File: config.mk
export PLATFORM = asap7
export DESIGN_NAME = nn_layer_seq
export DESIGN_NICKNAME = d
export VERILOG_FILES = /design/src/rtl/nn_layer_seq.sv
export SDC_FILE = /design/constraint.sdc
export NUM_CORES = 1
export LEC_CHECK = 0
export ABC_AREA = 1
export ABC_CLOCK_PERIOD_IN_PS = 609
export BUFFER_PORTS_ARGS = -buffer_cell BUFx2_ASAP7_75t_R
export CAP_MARGIN = 20
export CORE_AREA = 1 1 21.4 16.6
export CORNER = TC
export CTS_BUF_LIST = BUFx8_ASAP7_75t_R
export DETAILED_ROUTE_END_ITERATION = 6
export DIE_AREA = 0 0 22.4 17.6
export GPL_ROUTABILITY_DRIVEN = 0
export PLACE_DENSITY = 0.79
export SLEW_MARGIN = 40
export SYNTH_ARGS = -nofsm -noshare
export SYNTH_HDL_FRONTEND = slang
export SYNTH_SLANG_ARGS = --single-unit
File: constraint.sdc
# times in ps, capacitances in fF
create_clock -name clk -period 609 [get_ports clk]
set_input_delay 91.35 -clock clk [delete_from_list [all_inputs] [get_ports clk]]
set_output_delay 91.35 -clock clk [all_outputs]
set_load 0.5 [all_outputs]
File: src/rtl/nn_layer_seq.sv
`default_nettype none
// ============================================================================
// Module      : nn_layer_seq
// Description : Time-multiplexed single-layer perceptron with a loadable
//               weight/threshold bank, shared saturating MAC, step activation.
// Revision    : 1.0  initial release
// ============================================================================
module nn_layer_seq #(
    parameter  int N_IN  = 4,
    parameter  int N_OUT = 4,
    parameter  int IN_W  = 1,
    parameter  int W_W   = 8,
    parameter  int ACC_W = 12,
    localparam int AW    = $clog2(N_OUT*(N_IN+1))
) (
    input  logic                  clk,
    input  logic                  rst_n,
    input  logic                  cfg_we,
    input  logic [AW-1:0]         cfg_addr,
    input  logic [ACC_W-1:0]      cfg_wdata,
    input  logic                  start,
    input  logic [N_IN*IN_W-1:0]  x_in,
    output logic                  busy,
    output logic                  done,
    output logic [N_OUT-1:0]      y_out
);

    localparam int N_CFG = N_OUT*(N_IN+1);
    localparam int N_WT  = N_OUT*N_IN;
    localparam int WAW   = (N_WT  > 1) ? $clog2(N_WT)  : 1;
    localparam int NW    = (N_OUT > 1) ? $clog2(N_OUT) : 1;
    localparam int IW    = (N_IN  > 1) ? $clog2(N_IN)  : 1;
    localparam int PW    = IN_W + W_W + 1;
    localparam int SUM_W = ((ACC_W > PW) ? ACC_W : PW) + 1;

    localparam logic [1:0] S_IDLE = 2'd0;
    localparam logic [1:0] S_MAC  = 2'd1;
    localparam logic [1:0] S_ACT  = 2'd2;

    localparam logic [IW-1:0] c_I_LAST = IW'(N_IN-1);
    localparam logic [NW-1:0] c_N_LAST = NW'(N_OUT-1);
    localparam logic signed [SUM_W-1:0] c_ACC_MAX =
        {{(SUM_W-ACC_W+1){1'b0}}, {(ACC_W-1){1'b1}}};
    localparam logic signed [SUM_W-1:0] c_ACC_MIN =
        {{(SUM_W-ACC_W+1){1'b1}}, {(ACC_W-1){1'b0}}};

    logic signed [W_W-1:0]   w_q [N_WT];
    logic signed [ACC_W-1:0] t_q [N_OUT];

    logic [1:0]              state_q, state_d;
    logic [NW-1:0]           n_q, n_d;
    logic [IW-1:0]           i_q, i_d;
    logic signed [ACC_W-1:0] acc_q, acc_d;
    logic [N_IN*IN_W-1:0]    x_q, x_d;
    logic [N_OUT-1:0]        ybuf_q, ybuf_d;
    logic [N_OUT-1:0]        y_q, y_d;
    logic                    busy_q, busy_d;
    logic                    done_q, done_d;

    logic [AW:0]             w_cfg_ext;
    logic [WAW-1:0]          w_widx;
    logic [IN_W-1:0]         w_x;
    logic signed [IN_W:0]    w_xs;
    logic signed [W_W-1:0]   w_wt;
    logic signed [PW-1:0]    w_prod;
    logic signed [SUM_W-1:0] w_sum;
    logic signed [ACC_W-1:0] w_sat;
    logic                    w_fire;
    logic [N_OUT-1:0]        w_ybuf_set;

    // The bank is frozen while busy, so the running evaluation needs no shadow copy.
    assign w_cfg_ext = {1'b0, cfg_addr};

    always_ff @(posedge clk or negedge rst_n) begin
        if (!rst_n) begin
            for (int k = 0; k < N_WT; k++)  w_q[k] <= '0;
            for (int k = 0; k < N_OUT; k++) t_q[k] <= ACC_W'(1);
        end else if (cfg_we && !busy_q) begin
            if (w_cfg_ext < (AW+1)'(N_WT))
                w_q[WAW'(cfg_addr)] <= cfg_wdata[W_W-1:0];
            else if (w_cfg_ext < (AW+1)'(N_CFG))
                t_q[NW'(cfg_addr - AW'(N_WT))] <= cfg_wdata;
        end
    end

    assign w_widx = WAW'(n_q) * WAW'(N_IN) + WAW'(i_q);
    assign w_x    = x_q[i_q*IN_W +: IN_W];
    assign w_xs   = {1'b0, w_x};
    assign w_wt   = w_q[w_widx];
    assign w_prod = w_xs * w_wt;
    assign w_sum  = {{(SUM_W-ACC_W){acc_q[ACC_W-1]}}, acc_q}
                  + {{(SUM_W-PW){w_prod[PW-1]}}, w_prod};

    always_comb begin
        w_sat = w_sum[ACC_W-1:0];
        if (w_sum > c_ACC_MAX)      w_sat = c_ACC_MAX[ACC_W-1:0];
        else if (w_sum < c_ACC_MIN) w_sat = c_ACC_MIN[ACC_W-1:0];
    end

    assign w_fire = (acc_q >= t_q[n_q]);

    always_comb begin
        w_ybuf_set      = ybuf_q;
        w_ybuf_set[n_q] = w_fire;
    end

    always_comb begin
        state_d = state_q;
        n_d     = n_q;
        i_d     = i_q;
        acc_d   = acc_q;
        x_d     = x_q;
        ybuf_d  = ybuf_q;
        y_d     = y_q;
        busy_d  = busy_q;
        done_d  = 1'b0;
        case (state_q)
            S_IDLE: begin
                if (start) begin
                    x_d     = x_in;
                    acc_d   = '0;
                    n_d     = '0;
                    i_d     = '0;
                    busy_d  = 1'b1;
                    state_d = S_MAC;
                end
            end
            S_MAC: begin
                acc_d = w_sat;
                if (i_q == c_I_LAST) state_d = S_ACT;
                else                 i_d     = i_q + IW'(1);
            end
            S_ACT: begin
                ybuf_d = w_ybuf_set;
                if (n_q == c_N_LAST) begin
                    y_d     = w_ybuf_set;
                    done_d  = 1'b1;
                    busy_d  = 1'b0;
                    state_d = S_IDLE;
                end else begin
                    n_d     = n_q + NW'(1);
                    i_d     = '0;
                    acc_d   = '0;
                    state_d = S_MAC;
                end
            end
            default: begin
                busy_d  = 1'b0;
                state_d = S_IDLE;
            end
        endcase
    end

    always_ff @(posedge clk or negedge rst_n) begin
        if (!rst_n) begin
            state_q <= S_IDLE;
            n_q     <= '0;
            i_q     <= '0;
            acc_q   <= '0;
            x_q     <= '0;
            ybuf_q  <= '0;
            y_q     <= '0;
            busy_q  <= 1'b0;
            done_q  <= 1'b0;
        end else begin
            state_q <= state_d;
            n_q     <= n_d;
            i_q     <= i_d;
            acc_q   <= acc_d;
            x_q     <= x_d;
            ybuf_q  <= ybuf_d;
            y_q     <= y_d;
            busy_q  <= busy_d;
            done_q  <= done_d;
        end
    end

    assign busy  = busy_q;
    assign done  = done_q;
    assign y_out = y_q;

endmodule
`default_nettype wire

File: asap7_excerpts/config.mk
# Excerpt of asap7/config.mk
# The design's config.mk overrides what is set with ?=.
export DONT_USE_CELLS          = *x1p*_ASAP7* *xp*_ASAP7*
export DONT_USE_CELLS          += SDF* ICG*
export IO_PLACER_H             ?= M4
export IO_PLACER_V             ?= M5
export PLACE_DENSITY ?= 0.60
export MIN_ROUTING_LAYER       ?= M2
export MIN_CLK_ROUTING_LAYER   ?= M4
export MAX_ROUTING_LAYER       ?= M7
File: asap7_excerpts/tech.lef
# Excerpt of asap7/lef/asap7_tech_1x_201209.lef
LAYER M1
  TYPE ROUTING ;
  DIRECTION VERTICAL ;
  PITCH 0.036 ;
  WIDTH 0.018 ;
END M1
LAYER M2
  TYPE ROUTING ;
  DIRECTION HORIZONTAL ;
  WIDTH 0.018 ;
  PITCH 0.045 0.036 ;
END M2
LAYER M3
  TYPE ROUTING ;
  DIRECTION VERTICAL ;
  PITCH 0.036 ;
  WIDTH 0.018 ;
END M3
LAYER M4
  TYPE ROUTING ;
  DIRECTION HORIZONTAL ;
  PITCH 0.048 ;
  WIDTH 0.024 ;
END M4
LAYER M5
  TYPE ROUTING ;
  DIRECTION VERTICAL ;
  PITCH 0.048 ;
  WIDTH 0.024 ;
END M5
LAYER M6
  TYPE ROUTING ;
  DIRECTION HORIZONTAL ;
  PITCH 0.064 ;
  WIDTH 0.032 ;
END M6
LAYER M7
  TYPE ROUTING ;
  DIRECTION VERTICAL ;
  PITCH 0.064 ;
  WIDTH 0.032 ;
  TYPE ROUTING ;
  DIRECTION VERTICAL ;
END M7
# Excerpt of asap7/lef/asap7sc7p5t_28_R_1x_220121a.lef
SITE asap7sc7p5t
  CLASS CORE ;
  SIZE 0.054 BY 0.270 ;
END asap7sc7p5t
File: asap7_excerpts/setRC.tcl
# Excerpt of asap7/setRC.tcl
# Resistance in kohm and capacitance in fF, per um of wire. Final timing uses extracted values instead.
set_layer_rc -layer M2 -resistance 4.62311E-02 -capacitance 1.84542E-01
set_layer_rc -layer M3 -resistance 3.63251E-02 -capacitance 1.53955E-01
set_layer_rc -layer M4 -resistance 2.03083E-02 -capacitance 1.89434E-01
set_layer_rc -layer M5 -resistance 1.93005E-02 -capacitance 1.71593E-01
set_layer_rc -layer M6 -resistance 1.18619E-02 -capacitance 1.76146E-01
set_layer_rc -layer M7 -resistance 1.25311E-02 -capacitance 1.47030E-01
set_wire_rc -signal -resistance 3.23151E-02 -capacitance 1.73323E-01
set_wire_rc -clock -resistance 5.13971E-02 -capacitance 1.44549E-01
File: asap7_excerpts/cells.lib
/* Excerpt of the cell library that the flow read, with its values unchanged. It holds, for a
   selection of cell families, the type with the most instances after synthesis of run 1. Some cells
   of the worst setup path after layout of run 1 are included. Some of that path's arcs have their
   delay table, in full. All files have the units and conditions of the first. Everything else is
   left out. */
/* asap7/lib/NLDM/asap7sc7p5t_AO_RVT_TT_nldm_211120.lib.gz */
library (asap7sc7p5t_AO_RVT_TT_nldm_211120) {
  delay_model : table_lookup;
  capacitive_load_unit (1,ff);
  leakage_power_unit : "1pW";
  time_unit : "1ps";
  voltage_unit : "1V";
  nom_temperature : 25;
  nom_voltage : 0.7;
  operating_conditions (PVT_0P7V_25C) {
    process : 1;
    temperature : 25;
    voltage : 0.7;
  }
  lu_table_template (delay_template_7x7_x1) {
    variable_1 : input_net_transition;
    variable_2 : total_output_net_capacitance;
  }
  cell (AO21x1_ASAP7_75t_R) {
    area : 0.08748;
    leakage_power () {
      value : 121.333;
    }
    pin (Y) {
      direction : output;
      function : "(A1 * A2) + (B)";
    }
    pin (A1) {
      direction : input;
      capacitance : 0.556025;
    }
    pin (A2) {
      direction : input;
      capacitance : 0.57002;
    }
    pin (B) {
      direction : input;
      capacitance : 0.570737;
    }
  }
  cell (AOI21x1_ASAP7_75t_R) {
    area : 0.11664;
    pin (Y) {
      direction : output;
      function : "(!A1 * !B) + (!A2 * !B)";
      timing () {
        related_pin : "A1";
        timing_sense : negative_unate;
        timing_type : combinational;
        cell_fall (delay_template_7x7_x1) {
          index_1 ("5, 10, 20, 40, 80, 160, 320");
          index_2 ("0.36, 0.72, 1.44, 2.88, 5.76, 11.52, 23.04");
          values ( \
            "6.9247, 8.00895, 10.1289, 14.2799, 22.5099, 38.838, 71.5147", \
            "8.50124, 9.59464, 11.6793, 15.8575, 24.0835, 40.409, 73.1227", \
            "10.8871, 12.3065, 14.8763, 19.2206, 27.3657, 43.7184, 76.4218", \
            "13.9507, 15.9235, 19.3821, 25.0564, 34.2292, 50.5157, 82.9706", \
            "17.9599, 20.5863, 25.2465, 32.6864, 45.0458, 64.0724, 96.4819", \
            "23.1879, 26.6457, 32.806, 42.8356, 59.5936, 84.6131, 123.871", \
            "29.6373, 34.2868, 42.3219, 55.9951, 78.002, 112.476, 164.129" \
          );
        }
      }
    }
    pin (A1) {
      direction : input;
      capacitance : 1.11252;
    }
    pin (A2) {
      direction : input;
      capacitance : 0.963289;
    }
    pin (B) {
      direction : input;
      capacitance : 1.13437;
    }
  }
}
/* asap7/lib/NLDM/asap7sc7p5t_OA_RVT_TT_nldm_211120.lib.gz */
library (asap7sc7p5t_OA_RVT_TT_nldm_211120) {
  lu_table_template (delay_template_7x7_x1) {
    variable_1 : input_net_transition;
    variable_2 : total_output_net_capacitance;
  }
  cell (OA21x2_ASAP7_75t_R) {
    area : 0.10206;
    leakage_power () {
      value : 177.822;
    }
    pin (Y) {
      direction : output;
      function : "(A1 * B) + (A2 * B)";
    }
    pin (A1) {
      direction : input;
      capacitance : 0.554684;
    }
    pin (A2) {
      direction : input;
      capacitance : 0.584891;
    }
    pin (B) {
      direction : input;
      capacitance : 0.572654;
    }
  }
  cell (OAI21x1_ASAP7_75t_R) {
    area : 0.11664;
    pin (Y) {
      direction : output;
      function : "(!A1 * !A2) + (!B)";
      timing () {
        related_pin : "A2";
        timing_sense : negative_unate;
        timing_type : combinational;
        cell_rise (delay_template_7x7_x1) {
          index_1 ("5, 10, 20, 40, 80, 160, 320");
          index_2 ("0.72, 1.44, 2.88, 5.76, 11.52, 23.04, 46.08");
          values ( \
            "10.3322, 13.1683, 18.7966, 29.9517, 52.2451, 96.7766, 185.788", \
            "11.6909, 14.5349, 20.1832, 31.3675, 53.6559, 98.1501, 187.188", \
            "14.1583, 17.2087, 22.8561, 34.0502, 56.3046, 100.952, 189.98", \
            "17.7709, 21.4119, 27.9083, 39.3948, 61.8334, 106.403, 195.057", \
            "22.9054, 27.3503, 35.5232, 49.1045, 72.5953, 117.166, 206.036", \
            "29.9966, 36.0839, 46.4939, 63.1631, 91.4179, 138.746, 228.205", \
            "40.5997, 48.6266, 61.9226, 83.4973, 119.041, 175.968, 270.975" \
          );
        }
      }
    }
    pin (A1) {
      direction : input;
      capacitance : 1.1124;
    }
    pin (A2) {
      direction : input;
      capacitance : 0.952497;
    }
    pin (B) {
      direction : input;
      capacitance : 1.25069;
    }
  }
}
/* asap7/lib/NLDM/asap7sc7p5t_SEQ_RVT_TT_nldm_220123.lib */
library (asap7sc7p5t_SEQ_RVT_TT_nldm_220123) {
  cell (DFFASRHQNx1_ASAP7_75t_R) {
    area : 0.37908;
    leakage_power () {
      value : 288.555;
    }
    pin (QN) {
      direction : output;
      function : "IQN";
    }
    pin (CLK) {
      direction : input;
      capacitance : 0.462899;
    }
    pin (D) {
      direction : input;
      capacitance : 0.561679;
    }
    pin (RESETN) {
      direction : input;
      capacitance : 0.73979;
    }
    pin (SETN) {
      direction : input;
      capacitance : 1.07945;
    }
    ff (IQN,IQNN) {
      clear : "!SETN";
      clocked_on : "CLK";
      next_state : "!D";
      preset : "!RESETN";
    }
  }
}
/* asap7/lib/NLDM/asap7sc7p5t_SIMPLE_RVT_TT_nldm_211120.lib.gz */
library (asap7sc7p5t_SIMPLE_RVT_TT_nldm_211120) {
  lu_table_template (delay_template_7x7_x1) {
    variable_1 : input_net_transition;
    variable_2 : total_output_net_capacitance;
  }
  cell (NAND2x1_ASAP7_75t_R) {
    area : 0.08748;
    leakage_power () {
      value : 91.2355;
    }
    pin (Y) {
      direction : output;
      function : "(!A) + (!B)";
    }
    pin (A) {
      direction : input;
      capacitance : 0.990183;
    }
    pin (B) {
      direction : input;
      capacitance : 0.990331;
    }
  }
  cell (NOR2x1_ASAP7_75t_R) {
    area : 0.08748;
    leakage_power () {
      value : 82.0628;
    }
    pin (Y) {
      direction : output;
      function : "(!A * !B)";
      timing () {
        related_pin : "B";
        timing_sense : negative_unate;
        timing_type : combinational;
        cell_fall (delay_template_7x7_x1) {
          index_1 ("5, 10, 20, 40, 80, 160, 320");
          index_2 ("0.72, 1.44, 2.88, 5.76, 11.52, 23.04, 46.08");
          values ( \
            "7.43746, 9.9339, 14.7059, 24.0768, 42.7838, 80.1094, 154.764", \
            "9.06089, 11.5417, 16.4448, 25.7787, 44.5342, 81.8424, 156.466", \
            "11.6821, 14.8341, 19.867, 29.299, 48.0189, 85.2409, 159.968", \
            "15.2783, 19.5744, 26.2043, 36.3938, 55.0684, 92.5107, 166.811", \
            "20.1884, 25.9605, 35.1044, 48.7026, 69.7167, 107.044, 181.205", \
            "26.9752, 34.8514, 47.2917, 66.0905, 94.0984, 135.964, 210.14", \
            "36.3657, 47.0843, 63.6853, 89.4632, 127.108, 184.665, 268.804" \
          );
        }
      }
    }
    pin (A) {
      direction : input;
      capacitance : 1.00136;
    }
    pin (B) {
      direction : input;
      capacitance : 1.01718;
    }
  }
}
======== Word level (Yosys, flattened, before mapping) ========
Index checks and enable logic that the tools add are counted.
word-level totals
  register bits ........................... 208
  input bits .............................. 25
  output and inout bits ................... 6
cells by class
  add/subtract/negate cells ............... 5
  multiply operators ...................... 1
  $lt $le $gt $ge ......................... 13
  equality and inequality tests ........... 9
  shift operators ......................... 1
  muxes and demuxes ....................... 35
  bitwise gates (word level) .............. 6
  reduce and logical (&&, ||, !) cells .... 17
operators with widths
  kind                    number
  $bwmux W128             1
  $mux W12                7
  $bwmux W48              1
  $pmux W12 S3            1
  $bmux W8 S4             1
  $demux W8 S4            1
  $bmux W12 S2            1
  $demux W12 S2           1
  $mux W8                 3
  $add A12 B10 Y13        1
  $gt A13 B12 Y1 const B  1
  $lt A13 B12 Y1 const B  1
  $ge A12 B12 Y1          1
  $mux W2                 6
  $pmux W2 S3             2
  $reduce_and A3 Y1       4
  $ge A5 B5 Y1 const B    2
  $lt A5 B5 Y1 const B    2
  $mul A2 B8 Y10          1
  $ne A2 B2 Y1 const B    5
  $not A4 Y5              2
  $reduce_and A2 Y1       4
  $eq A2 B2 Y1 const B    3
  $ge A3 B3 Y1 const B    2
  other kinds (22)        33

======== Longest topological paths before layout ========
Gate-level depths: netlist of run 1.
  depth in word-level cells ............... 11
  depth in mapped cells ................... 20
  gate-level depth less buffers ........... 18

======== Worst setup path before layout of run 1 ========
OpenSTA, ideal clock, no wires.
  path kind ............................... register -> register
  from .................................... register i_q[0]
  to ...................................... register acc_q[0]
  setup time .............................. 24.8 ps
  arrival time ............................ 580.3 ps
  data required time ...................... 584.2 ps
  slack ................................... 4.0 ps
  stages on the path, launching flop included .. 21
  buffers on the path ..................... 2
  clock period less this slack ............ 605.0 ps
  path through ............................ DFFASRHQNx1 -> BUFx12f -> INVx8 -> BUFx3 -> NOR2x1 -> OAI21x1 -> AOI21x1 -> NOR2x1 -> AOI21x1 -> NAND2x1 -> INVx1 -> FAx1 -> INVx1 -> OAI21x1 -> OAI21x1 -> AOI21x1 -> NAND3x1 -> NAND2x1 -> AOI21x1 -> INVx3 -> OAI21x1
on the way
  longest elaborated chain between the ends .. 11
  elaborated cells between the ends (all ways) .. 13
  classes of those cells .................. add/sub: 2; mul: 1; order compare: 2; shift: 1; mux: 6; bitwise: 1
ends and longest elaborated chain
  item                                        RTL line  text
  start: declaration                          52        logic [IW-1:0] i_q, i_d;
  start signal: assignment                    168       i_q <= i_d;
  $add A4 B2 Y4                               86        assign w_widx = WAW'(n_q) * WAW'(N_IN) + WAW'(i_q);
  $not A4 Y5 (implied by the code)            89        assign w_wt = w_q[w_widx];
  $bmux W8 S4                                 89
  $mux W8 (implied by the code) (2 in a row)  89
  $mul A2 B8 Y10 (*)                          90        assign w_prod = w_xs * w_wt;
  $add A12 B10 Y13 (*)                        92        + {{(SUM_W-PW){w_prod[PW-1]}}, w_prod};
  $lt A13 B12 Y1                              97        else if (w_sum < c_ACC_MIN) w_sat = c_ACC_MIN[ACC_W-1:0];
  $mux W12                                    97
  $mux W12 (*)                                96        if (w_sum > c_ACC_MAX) w_sat = c_ACC_MAX[ACC_W-1:0];
  $pmux W12 S3 (*)                            117       case (state_q)
  end signal: assignment                      159       acc_q <= '0;
  end signal: assignment                      169       acc_q <= acc_d;
  end: declaration                            53        logic signed [ACC_W-1:0] acc_q, acc_d;
Mark *: on every way between the ends. The rest lies on a longest branch, timed or not. The select of a mux whose other input is x is not followed.
A chain may end at the register's enable or synchronous reset.

======== Worst setup path after layout of run 1 ========
  from .................................... register i_q[0]
  to ...................................... register acc_q[7]
The elaborated chain is that of the path after synthesis.

======== The excerpt's cells in the synthesized netlist of run 1 ========
instances and area
  library cell                   number  area (um^2)
  DFFASRHQNx1                    207     78.470
  NOR2x1                         204     17.846
  NAND2x1                        156     13.647
  AO21x1                         124     10.848
  AOI21x1                        108     12.597
  OA21x2                         86      8.777
  OAI21x1                        75      8.748
  types not in the excerpt (33)  306     28.008
  total                          1266    178.940

======== Worst setup path after layout of run 1, arc by arc ========
Loads are pin plus wire capacitance. Wire resistance can move a delay away from a plain table lookup.
start of the path
  path kind ............................... register -> register
  launch clock arrival .................... 84.1 ps
arc by arc
  library cell  timing arc  transitions   wire delay to the input (ps)  input slew (ps)  fanout  load capacitance (fF)  cell delay (ps)
  DFFASRHQNx1   CLK -> QN   rise -> fall  0.0                           17.0             2       2.63                   69.6
  BUFx6f        A -> Y      fall -> fall  0.1                           36.7             13      18.84                  35.5
  INVx8         A -> Y      fall -> rise  2.2                           29.9             29      35.03                  27.4
  NOR2x1        B -> Y      rise -> fall  9.9                           57.1             1       1.01                   19.3
  OAI21x1       A2 -> Y     fall -> rise  0.1                           19.9             1       1.27                   16.4
  AOI21x1       A1 -> Y     rise -> fall  0.1                           26.5             1       1.13                   15.1
  NOR2x1        B -> Y      fall -> rise  0.1                           19.2             2       2.91                   21.1
  AOI21x1       A2 -> Y     rise -> fall  1.0                           31.7             3       3.16                   20.9
  NAND2x1       B -> Y      fall -> rise  0.2                           27.7             4       4.03                   29.9
  INVx1         A -> Y      rise -> fall  0.3                           49.3             1       1.55                   19.7
  FAx1          CI -> SN    fall -> fall  0.1                           22.1             2       1.38                   54.1
  INVx1         A -> Y      fall -> rise  0.1                           46.1             3       3.52                   32.5
  OAI21x1       B -> Y      rise -> fall  0.3                           41.1             2       2.42                   23.4
  OAI21x1       A1 -> Y     fall -> rise  0.2                           27.0             2       1.76                   21.2
  AOI21x1       A2 -> Y     rise -> fall  0.2                           26.0             2       2.35                   17.2
  NAND3x1       B -> Y      fall -> rise  0.1                           23.8             1       1.09                   20.3
  NAND2x1       B -> Y      rise -> fall  0.1                           22.4             2       2.42                   16.8
  NOR2x1        B -> Y      fall -> rise  0.2                           21.3             7       8.20                   42.0
  AOI21x1       A2 -> Y     rise -> fall  1.5                           81.6             1       1.18                   20.3
  NAND2x1       B -> Y      fall -> rise  0.1                           31.6             1       0.77                   16.2
at the end point
  arrival time ............................ 639.8 ps
  data required time ...................... 674.3 ps
  slack ................................... 34.5 ps

==> metrics.csv, run 1 <==
stage;metric;value;unit
timing;layout_worst_path_cycle_share;0.9434;
die;number_of_top_level_pins;31;
place;hpwlAfterDp;2536;um
logic_synthesis;synth_compound_area_frac;0.2519;
cts;cts_inserted_buffers;25;
cts;clk_path_buf_depth;3;
global_route;grt_start_max_net_pins;88;
timing;worst_slew_pin_slew;203.4;ps
place;dpl_cell_area;189.2;sq um
timing;finalCriticalPeriod;574.5;ps
worst_setup_path;r2r-end;acc_q[7];
die;design.die.area;394.2;sq um
power;worst_ir_drop_vdd;0.005513;V
timing;timing.setup.tns;0;ps
drt;drc_errors;0;
cells_and_area;flow.area_growth_from_synthesis;9.297;%
worst_hold_path;worstHoldPathType;in -> async;
global_route;grt_pass1_wl;5842;um
worst_setup_path;crit_fanout;29;
timing;fmax;1.741;GHz
cells_and_area;antenna_cells;0;
logic_synthesis;synth_comb_area_leader;compound AO/OA/AOI/OAI gates;
drt;dr.pass1.iters;3;
global_route;first_global_vias;10950;
place;io_buffer_count;30;
drt;vias;12130;
cts;cts_root_buffer;BUFx8;
cells_and_area;share_of_layout_cells_above_drive_strength_1;0.1745;
worst_setup_path;worstReg2RegStart;i_q[0];
cts;cts_tree;done;
power;p_leak;0.1275;uW
logic_synthesis;synth-simple-area-share;0.2144;
cells_and_area;final_net_count;1499;
timing;grt_setup_unrepaired;no;
worst_setup_path;worstPathArrival;640;ps
timing;finalHoldWorstSlack;10.39;ps
cts;clk_latency;84;ps
timing;setup_viol;0;
drt;viasPerCell;7.563;
die;chipWidth;22.40;um
worst_setup_path;worst_r2r_path_depth;19;
die;initial_core_util;0.5711;
cts;cts_hold_buf;0;
worst_setup_path;timing.critical_path.from_type;flop;
timing;max-slew-margin-rel;0.3645;
cells_and_area;final_cell_area;195.6;sq um
run_status;outcome;completed;
die;core-area;313.3;sq um
drt;drtIter0Drc;328;
worst_setup_path;timing.critical_path.from;i_q[0];
logic_synthesis;synth_seq_area_share;0.4385;
die;die_y;17.60;um
logic_synthesis;yosys.area_share.adder;0.003748;
timing;fin_skew;6.081;ps
logic_synthesis;netlist-cell-type-count;40;
timing;layout_setup_ws;34.49;ps
logic_synthesis;synth-warning-count;1;
logic_synthesis;synth_seq_cells;207;
cts;htree_num_levels;1;
run;max_cap_viol_count;0;
cells_and_area;most-common-layout-cells;DFFASRHQNx1, TIEHIx1, NOR2x1;
worst_setup_path;cp.required;674;ps
place;dp_slack;26.69;ps
timing;slew_violations;0;
global_route;grt.total_usage;0.1151;
worst_setup_path;reg2reg_slack;34;ps
logic_synthesis;synth_xor_area_frac;0.02868;
global_route;global_route_congestion_overflow_total;0;
die;placementRows;57;
worst_setup_path;critPathKind;reg -> reg;
logic_synthesis;netlist_area;178.9;sq um
logic_synthesis;syn_avg_cell_area;0.1413;sq um
cts;tritoncts_num_sinks;207;
worst_setup_path;critical_path.endpoint_type;flop;
power;cellPowerDensity;12460;nW/um^2
timing;final_hold_viol_count;0;
logic_synthesis;synth_cells;1266;
worst_setup_path;setup.worst_path.end;acc_q[7];
drt;final_routed_wirelength_across_all_metal_layers;3687;um
drt;drt.antenna.violating_nets;0;
cts;clkSlewWorstSetupHoldPaths;17;ps
drt;wl_per_cell;2.299;um
## sequential cells by signal, summed over array words and instances, names as in the netlist
name and cells:
w_q 128, state_q 2, y_out 4, n_q 2, busy 1, ybuf_q 3
x_q 4, done 1, t_q 48, i_q 2, acc_q 12
## cell usage after synthesis
cell type / instances / area share
OA21x2: 86 / 0.049
NOR2x1: 204 / 0.10
OA22x2: 9 / 0.0073
BUFx6f: 8 / 0.0065
MAJx2: 2 / 0.0015
OA211x2: 2 / 0.0013
BUFx2: 56 / 0.023
NAND3x1: 3 / 0.0027
DFFASRHQNx1: 207 / 0.44
INVx8: 1 / 0.00081
INVx3: 4 / 0.0016
BUFx12f: 2 / 0.0029
AO21x1: 124 / 0.061
OR3x1: 5 / 0.0024
XNOR2x2: 1 / 0.00090
OAI21x1: 75 / 0.049
BUFx4f: 3 / 0.0020
AND5x1: 1 / 0.00065
XOR2x2: 31 / 0.028
FAx1: 2 / 0.0023
AO221x1: 5 / 0.0041
AND2x4: 1 / 0.00081
INVx1: 79 / 0.019
NAND2x2: 2 / 0.0016
AO32x1: 2 / 0.0013
AO22x1: 2 / 0.0015
NOR3x1: 1 / 0.00090
TIEHIx1: 1 / 0.00024
AND3x1: 30 / 0.015
NAND2x1: 156 / 0.076
AOI22x1: 1 / 0.00081
AOI21x1: 108 / 0.070
OR2x2: 1 / 0.00049
AOI211x1: 1 / 0.00098
NOR2x2: 1 / 0.00081
AND2x2: 26 / 0.013
AND4x1: 1 / 0.00057
INVx2: 5 / 0.0016
BUFx3: 10 / 0.0049
OAI22x1: 7 / 0.0057
## through the flow
step / total power (uW) / std cells / utilization
detailed placement: 2101 / 1557 / 0.6038
global route: 2529 / 1604 / 0.6242
global placement: 2079 / 1555 / 0.6018
CTS: 2421 / 1602 / 0.6235
floorplan: 1956 / 1472 / -
finish: 2436 / 1604 / 0.6242
## where the power goes
| group | switching (uW) | internal (uW) | total [uW] |
|---|---|---|---|
| Sequential | 120 | 572 | 692 |
| Combinational | 823 | 598 | 1420 |
| Clock | 147 | 177 | 323 |
## metal layers
layer  track usage  vias up  wire, um  part of all wire
M1               -     4350         -                 -
M2          0.3003     6858      1395              0.38
M3          0.2188      861      1720              0.47
M4         0.03187       62       504              0.14
M5         0.01536        0        67             0.018
M6               0        0         0                 0
M7               0        -         0                 0
## how the worst min path moves through the flow
| stage | to | cells after the start | start |
|---|---|---|---|
| floorplan | y_out[3] | 1 | y_out[3] |
| global placement | y_out[3] | 1 | y_out[3] |
| detailed placement | y_out[3] | 1 | y_out[3] |
| CTS | ybuf_q[0] | 1 | rst_n |
| global route | ybuf_q[0] | 1 | rst_n |
| finish | ybuf_q[0] | 1 | rst_n |
## layout make-up
| class | instances | area [sq um] |
|---|---|---|
| clock buffer | 31 | 5.424 |
| clock inverter | 14 | 0.7290 |
| fill | 1630 | 117.7 |
| inverter | 89 | 4.184 |
| multi-input combinational | 890 | 89.24 |
| sequential | 207 | 78.47 |
| tap | 114 | 3.324 |
| tie | 207 | 9.054 |
| timing repair buffer | 52 | 5.147 |
## timing repair
item | in CTS | in global routing
setup endpoints to repair | 0 | 5
gates resized for setup | 0 | 0
setup buffers | 0 | 2
## cells by family (layout without fill, tap and decap cells)
| logic type | after synthesis | after routing |
|---|---|---|
| AO/OA/AOI/OAI | 422 | 422 |
| XOR/XNOR | 32 | 32 |
| adder cells (fa/ha/maj) | 4 | 4 |
| buffers and inverters | 168 | 186 |
| flip-flops | 207 | 207 |
| other | 1 | 207 |
| AND/OR/NAND/NOR | 432 | 432 |
## worst max-delay path, stage by stage (launching register included)
cell,delay [ps]
DFFASRHQNx1,70
BUFx6f,35
INVx8,27
NOR2x1,19
OAI21x1,16
AOI21x1,15
NOR2x1,21
AOI21x1,21
NAND2x1,30
INVx1,20
FAx1,54
INVx1,32
OAI21x1,23
OAI21x1,21
AOI21x1,17
NAND3x1,20
NAND2x1,17
NOR2x1,42
AOI21x1,20
NAND2x1,16
Note: power is estimated with default switching activity, not from simulation.
==> run 2, diff against run 1 <==
==> constraint.sdc (replaced) <==
# times in ps, capacitances in fF
create_clock -name clk -period 609 [get_ports clk]
set_input_delay 60.9 -clock clk [delete_from_list [all_inputs] [get_ports clk]]
set_output_delay 60.9 -clock clk [all_outputs]
set_load 0.5 [all_outputs]
==> metrics.csv, run 2 (synthesized netlist as in run 1, its figures left out) <==
stage;metric;value;unit;change
run_status;outcome;completed;;
global_route;global_route_congestion_overflow_total;0;;unchanged
timing;finalCriticalPeriod;575.0;ps;+0.4959 ps
cts;clk_latency;86;ps;+2 ps
timing;final_hold_viol_count;0;;unchanged
worst_setup_path;crit_cells;17;;-2
cts;clk_path_buf_depth;3;;unchanged
drt;wl_per_cell;2.270;um;-1.2%
drt;drc_errors;0;;unchanged
worst_setup_path;critical_path.endpoint_type;flop;;
cts;cts_tree;done;;
worst_setup_path;r2r-end;acc_q[6];;
cells_and_area;final_net_count;1510;;+0.73%
timing;layout_worst_path_cycle_share;0.9442;;about the same
drt;final_routed_wirelength_across_all_metal_layers;3657;um;-0.81%
timing;fin_skew;7.853;ps;+1.772 ps
global_route;grt_pass1_wl;5790;um;-0.89%
power;power.combinational.fraction;0.585;;+0.002
worst_setup_path;crit_family;simple AND/OR/NAND/NOR gates;;
worst_setup_path;cp_num_buf_inv;3;;-1
drt;vias;12260;;+1.1%
timing;max-slew-margin-rel;0.4955;;+0.1311
power;sequential_power_share;0.285;;about the same
die;design.die.area;394.2;sq um;unchanged
worst_setup_path;crit_fanout;39;;+34%
cells_and_area;antenna_cells;0;;unchanged
worst_setup_path;setup.worst_path.end;acc_q[6];;
cells_and_area;largest_reg_flops;128;;unchanged
die;number_of_top_level_pins;31;;unchanged
timing;grt_setup_unrepaired;no;;
worst_setup_path;worstReg2RegStart;i_q[0];;
worst_setup_path;worst_r2r_path_depth;17;;-2
global_route;grt.total_usage;0.1134;;-0.001667
cts;cts_root_buffer;BUFx8;;
cts;htree_num_levels;1;;unchanged
cells_and_area;flow.area_growth_from_synthesis;10.22;%;
power;p_leak;0.1295;uW;+1.6%
timing;fmax;1.739;GHz;about the same
global_route;groute.layer.m2.usage;0.2990;;-0.001256
cells_and_area;share_of_layout_cells_above_drive_strength_1;0.1797;;+0.005196
cts;clkSlewWorstSetupHoldPaths;17;ps;about the same
cts;tritoncts_num_sinks;207;;unchanged
timing;worst_slew_pin_slew;161.4;ps;-41.94 ps
worst_setup_path;critPathKind;reg -> reg;;
timing;timing.setup.tns;0;ps;unchanged
drt;viasPerCell;7.613;;+0.66%
timing;finalHoldWorstSlack;8.083;ps;-2.309 ps
timing;slew_violations;0;;unchanged
worst_setup_path;timing.critical_path.from;i_q[0];;
cts;cts_inserted_buffers;24;;-4.0%
worst_setup_path;worstPathArrival;639;ps;about the same
worst_setup_path;reg2reg_slack;34;ps;about the same
die;chipWidth;22.40;um;unchanged
drt;dr.pass1.iters;3;;unchanged
global_route;grt_use_m3;0.2178;;-0.001005
worst_setup_path;crit_top_cell;AOI21x1;;
global_route;top_usage_layer;M2;;
power;power.net_switching;1082;uW;-0.64%
worst_setup_path;cp.required;673;ps;about the same
drt;drt.antenna.violating_nets;0;;unchanged
power;internal_power;1347;uW;about the same
global_route;first_global_vias;10890;;-0.54%
power;worst_ir_drop_vdd;0.005531;V;+0.33%
cells_and_area;largest_registers;w_q x128, t_q x48, acc_q x12;;
die;die_y;17.60;um;unchanged
timing;setup_viol;0;;unchanged
die;core-area;313.3;sq um;unchanged
cts;cts_resized;0;;unchanged
power;cellPowerDensity;12320;nW/um^2;-1.1%
die;initial_core_util;0.5711;;unchanged
worst_setup_path;cp_slowest_cell;DFFASRHQNx1;;
place;io_buffer_count;30;;unchanged
global_route;grt_start_max_net_pins;88;;unchanged
drt;drtIter0Drc;301;;-8.2%
worst_setup_path;timing.critical_path.from_type;flop;;
worst_setup_path;timing.critical_path.cells;BUFx10 > NOR2x1 > OAI21x1 > AOI21x1 > NOR2x1 > AOI21x1 > NAND2x1 > INVx1 > FAx1 > BUFx3 > AOI21x1 > NAND2x1 > OAI21x1 > AOI211x1 > NOR2x1 > AOI21x1 > NAND2x1;;
worst_setup_path;largest_incremental_delay_on_the_critical_path;67;ps;-3 ps
worst_hold_path;worstHoldPathType;in -> async;;
cells_and_area;max_flop_register;w_q;;
global_route;groute.layer.m4.usage;0.02679;;-0.005084
power;switching_share_of_total_power;0.4454;;-0.001739
power;clock_power_share;0.130;;-0.003
place;hpwlAfterDp;2531;um;-0.18%
run;max_cap_viol_count;0;;unchanged
cells_and_area;most-common-layout-cells;DFFASRHQNx1, TIEHIx1, NOR2x1;;
die;placementRows;57;;unchanged
run 2: through the flow:
step / cells / utilization / cell area (sq um) / worst slack (ps) / power [uW]
after global routing: 1611 / 0.6295 / 197.2 / 11.54 / 2520
after global placement: 1555 / 0.6016 / 188.5 / 33.28 / 2079
after floorplan: 1472 / - / 188.0 / 3.976 / 1956
after detailed placement: 1557 / 0.6044 / 189.4 / 24.02 / 2099
after CTS: 1607 / 0.6263 / 196.2 / 27.67 / 2413
final: 1611 / 0.6295 / 197.2 / 34.00 / 2430
run 2: worst min path at each step:
stage	startpoint	end	cells past startpoint
floorplan	rst_n	t_q[0]	0
global placement	y_out[3]	y_out[3]	1
detailed placement	y_out[3]	y_out[3]	1
CTS	x_in[3]	x_q[3]	3
global route	rst_n	n_q[1]	3
finish	rst_n	n_q[1]	3
run 2: routing by layer:
metal | wire [um] | vias to the layer above
M1 | - | 4368
M7 | 0 | -
M5 | 64 | 0
M4 | 512 | 67
M2 | 1365 | 6926
M3 | 1715 | 903
M6 | 0 | 0
run 2: what timing repair did:
action / 4_1_cts / 5_1_grt
endpoints found under the setup margin: 0 / 6
hold buffers: 10 / 0
endpoints found under the hold margin: 20 / 0
setup buffers: 0 / 2
run 2: area by class of cell:
type                    instances  area, sq um
clock buffers                  31        5.424
clock inverters                 9       0.7144
fillers                      1610        116.1
inverters                      89        4.184
multi-input cells             890        89.24
flip-flops and latches        207        78.47
well taps                     114        3.324
tie cells                     207        9.054
repair buffers                 64        6.809
run 2: power by group through the flow:
stage | clock, uW | sequential [uW] | combinational [uW]
6_report | 317 | 692 | 1420
5_1_grt | 333 | 699 | 1490
4_1_cts | 319 | 691 | 1400
3_5_place_dp | 0 | 697 | 1400
2_1_floorplan | 0 | 673 | 1280
3_3_place_gp | 0 | 698 | 1380
run 2: worst min-delay path, cell delays in order:
cell,delay (ps)
BUFx2,14
BUFx5,23
BUFx6f,22
==> run 3, diff against run 2 <==
--- a/config.mk
+++ b/config.mk
@@ -5,15 +5,15 @@
 export SDC_FILE = /design/constraint.sdc
 export NUM_CORES = 1
 export LEC_CHECK = 0
-export ABC_AREA = 1
+export ABC_AREA = 0
 export ABC_CLOCK_PERIOD_IN_PS = 609
 export BUFFER_PORTS_ARGS = -buffer_cell BUFx2_ASAP7_75t_R
 export CAP_MARGIN = 20
-export CORE_AREA = 1 1 21.4 16.6
+export CORE_AREA = 1 1 21.5 16.6
 export CORNER = TC
 export CTS_BUF_LIST = BUFx8_ASAP7_75t_R
 export DETAILED_ROUTE_END_ITERATION = 6
-export DIE_AREA = 0 0 22.4 17.6
+export DIE_AREA = 0 0 22.5 17.6
 export GPL_ROUTABILITY_DRIVEN = 0
 export PLACE_DENSITY = 0.79
 export SLEW_MARGIN = 40
==> metrics.csv, run 3 <==
stage;metric;value;unit;change
run_status;outcome;finished with violations;;
run_status;failing_checks;negative setup slack;;
global_route;global_route_congestion_overflow_total;0;;unchanged
worst_hold_path;worstHoldStart;x_in[3];;
global_route;first_global_vias;11250;;+3.3%
logic_synthesis;yosys-top-cells-count;DFFASRHQNx1, NAND2x1, OA21x2, AO21x1, BUFx2;;
timing;slew_violations;0;;unchanged
cts;cts_inserted_buffers;25;;+4.2%
timing;worst_slew_pin_slew;165.7;ps;+4.304 ps
cts;clk_latency;84;ps;-2 ps
drt;wl_m2;1411;um;+3.4%
timing;layout_setup_ws;-13.26;ps;-47.25 ps
timing;setup_viol;10;;+10
drt;viasPerCell;7.769;;+2.1%
cells_and_area;most-common-layout-cells;DFFASRHQNx1, TIEHIx1, NAND2x1;;
drt;wl_m4;529;um;+3.3%
logic_synthesis;netlist-cell-type-count;42;;+5.0%
drt;drt.antenna.violating_nets;0;;unchanged
place;dpl_cell_area;193.0;sq um;+1.9%
worst_setup_path;largest_incremental_delay_on_the_critical_path;60;ps;-7 ps
worst_setup_path;timing.critical_path.from;i_q[1];;
logic_synthesis;syn_avg_cell_area;0.1429;sq um;+1.1%
logic_synthesis;yosys_most_used_dff;DFFASRHQNx1;;
logic_synthesis;synth_cells;1256;;-0.79%
logic_synthesis;synth_seq_cells;207;;unchanged
worst_setup_path;worst_r2r_path_depth;20;;+3
drt;drtIter0Drc;323;;+7.3%
die;chipWidth;22.50;um;+0.45%
cts;tritoncts_num_sinks;207;;unchanged
power;cellPowerDensity;10530;nW/um^2;-15%
cells_and_area;instances_no_fill;1635;;+1.5%
cts;clkSlewWorstSetupHoldPaths;17;ps;about the same
timing;final_hold_viol_count;0;;unchanged
worst_setup_path;timing.critical_path.cells;BUFx6f > BUFx12f > NAND2x2 > OA211x2 > OA21x2 > AO33x2 > NAND2x2 > INVx2 > FAx1 > BUFx3 > INVx2 > AND5x1 > OA222x2 > AOI211x1 > AND5x1 > NOR3x1 > OA31x2 > BUFx6f > AO21x1 > AO211x2;;
drt;drc_errors;0;;unchanged
place;dp_slack;-32.01;ps;-56.04 ps
worst_setup_path;critPathKind;reg -> reg;;
timing;grt_setup_unrepaired;yes;;
timing;finalCriticalPeriod;622.3;ps;+47.25 ps
cells_and_area;share_of_layout_cells_above_drive_strength_1;0.3274;;+0.1477
power;p_leak;0.1579;uW;+22%
cells_and_area;max_flop_register;w_q;;
cts;clk_path_buf_depth;3;;unchanged
logic_synthesis;synth_async_sr_flop_share;1.000;;unchanged
die;die_y;17.60;um;unchanged
cells_and_area;final_net_count;1529;;+1.3%
worst_hold_path;holdPathStages;3;;
global_route;grt_pass1_wl;6033;um;+4.2%
run;max_cap_viol_count;0;;unchanged
worst_setup_path;worstReg2RegStart;i_q[1];;
worst_setup_path;timing.critical_path.from_type;flop;;
timing;layout_worst_path_cycle_share;1.022;;+0.07759
cells_and_area;final_cell_area;202.5;sq um;+2.7%
timing;fin_skew;6.020;ps;-1.833 ps
timing;max-slew-margin-rel;0.4821;;-0.01345
logic_synthesis;post-synth-top-count-cell;DFFASRHQNx1;;
logic_synthesis;netlist_area;179.5;sq um;+0.31%
worst_setup_path;cp.required;674;ps;about the same
logic_synthesis;synth_seq_area_share;0.4372;;-0.001354
worst_hold_path;worstHoldPathType;in -> reg;;
worst_setup_path;critical_path.endpoint_type;flop;;
worst_setup_path;cp_slowest_cell;DFFASRHQNx1;;
cells_and_area;largest_reg_flops;128;;unchanged
timing;fmax;1.607;GHz;-7.6%
die;initial_core_util;0.5699;;-0.001255
global_route;grt.total_usage;0.1186;;+0.005159
cells_and_area;antenna_cells;0;;unchanged
logic_synthesis;synth-warning-count;1;;unchanged
worst_hold_path;worstHoldEndpoint;x_q[3];;
worst_setup_path;crit_fanout;8;;-79%
cells_and_area;largest_registers;w_q x128, t_q x48, acc_q x12;;
drt;final_routed_wirelength_across_all_metal_layers;3911;um;+6.9%
worst_setup_path;worstPathArrival;688;ps;+49 ps
logic_synthesis;portion_of_synthesized_cell_area_occupied_by_the_leading_cell_type;0.4372;;-0.001354
die;core-area;315.0;sq um;+0.53%
die;placementRows;57;;unchanged
timing;timing.setup.tns;-57.07;ps;-57.07 ps
drt;wl_per_cell;2.392;um;+5.4%
drt;detailroute.wirelength.m3;1863;um;+8.6%
drt;dr.pass1.iters;4;;+1
worst_setup_path;reg2reg_slack;-13;ps;-47 ps
cells_and_area;flow.area_growth_from_synthesis;12.83;%;
global_route;grt_start_max_net_pins;107;;+22%
power;worst_ir_drop_vdd;0.004560;V;-18%
logic_synthesis;post_synth_main_area_contributors;DFFASRHQNx1, NAND2x1, OA21x2;;
die;design.die.area;396.0;sq um;+0.45%
logic_synthesis;library_cell_occupying_the_most_area_in_the_post_synthesis_netlist;DFFASRHQNx1;;
cts;cts_tree;done;;
place;hpwlAfterDp;2761;um;+9.1%
die;number_of_top_level_pins;31;;unchanged
cts;htree_num_levels;1;;unchanged
place;io_buffer_count;30;;unchanged
drt;vias;12700;;+3.6%
cts;cts_root_buffer;BUFx8;;
worst_setup_path;r2r-end;acc_q[10];;
place;placedCellCount;1570;;+0.83%
==> run 3: how the worst max path moves through the flow <==
stage	endpoint	slack, ps	cells past startpoint
3_5_place_dp	acc_q[10]	-32	19
6_report	acc_q[10]	-13	20
3_3_place_gp	acc_q[10]	-23	19
4_1_cts	acc_q[10]	-5	20
2_1_floorplan	acc_q[0]	-47	19
5_1_grt	acc_q[10]	-27	20
==> run 3: layout make-up <==
class,instances,area [sq um]
fill,1599,112.4
inverter,90,3.995
tap,114,3.324
tie,207,9.054
sequential,207,78.47
clock inverter,11,0.8456
clock buffer,35,6.124
multi-input combinational,856,88.97
timing repair buffer,115,11.75
==> run 3: cell families (layout without fill, tap and decap cells) <==
kind of cell    after synthesis  count (layout)  share of synthesized area
compound gates              388             388                     0.2490
xor+xnor                     18              18                    0.01608
fa+ha+maj                    10              10                   0.008123
buf+inv                     192             251                    0.06839
flops                       207             207                     0.4372
other cells                   1             207                  0.0002437
simple gates                440             440                     0.2210
==> run 3: metrics by stage <==
stage,power [uW],hold WS (ps),utilization
finish,2133,12.82,0.6430
floorplan,1576,34.23,-
global route,2196,8.789,0.6430
CTS,2108,0.6300,0.6388
global placement,1727,61.27,0.6089
detailed placement,1742,62.35,0.6127
==> run 3: worst max-delay path: cells and delay by family, from the launching register on <==
| kind | cells | cell delay (ps) |
|---|---|---|
| flip-flops | 1 | 60 |
| AND/OR/NAND/NOR | 5 | 116 |
| AO/OA/AOI/OAI | 8 | 261 |
| buffers and inverters | 6 | 121 |
| adder cells (fa/ha/maj) | 1 | 41 |
==> run 3: timing repair <==
action | CTS | global route
hold endpoints to repair | 34 | 4
hold buffers | 7 | 2
setup buffers | 4 | 3
gates cloned | 0 | 2
resized for setup | 9 | 4
endpoints found under the setup margin | 11 | 11
pin swaps | 5 | 8
==> run 3: where the power goes <==
part           switching (uW)  internal (uW)  leakage, uW
Sequential                113            559       0.0403
Clock                     148            198      0.00891
Combinational             508            607        0.109
Total                     769           1360        0.158
==> run 3: metal layers <==
metal | global-route usage | vias up | part of all wire
M1 | - | 4533 | -
M3 | 0.2349 | 1002 | 0.48
M5 | 0.02188 | 0 | 0.027
M7 | 0 | - | 0
M2 | 0.2964 | 7072 | 0.36
M6 | 0 | 0 | 0
M4 | 0.02884 | 95 | 0.14
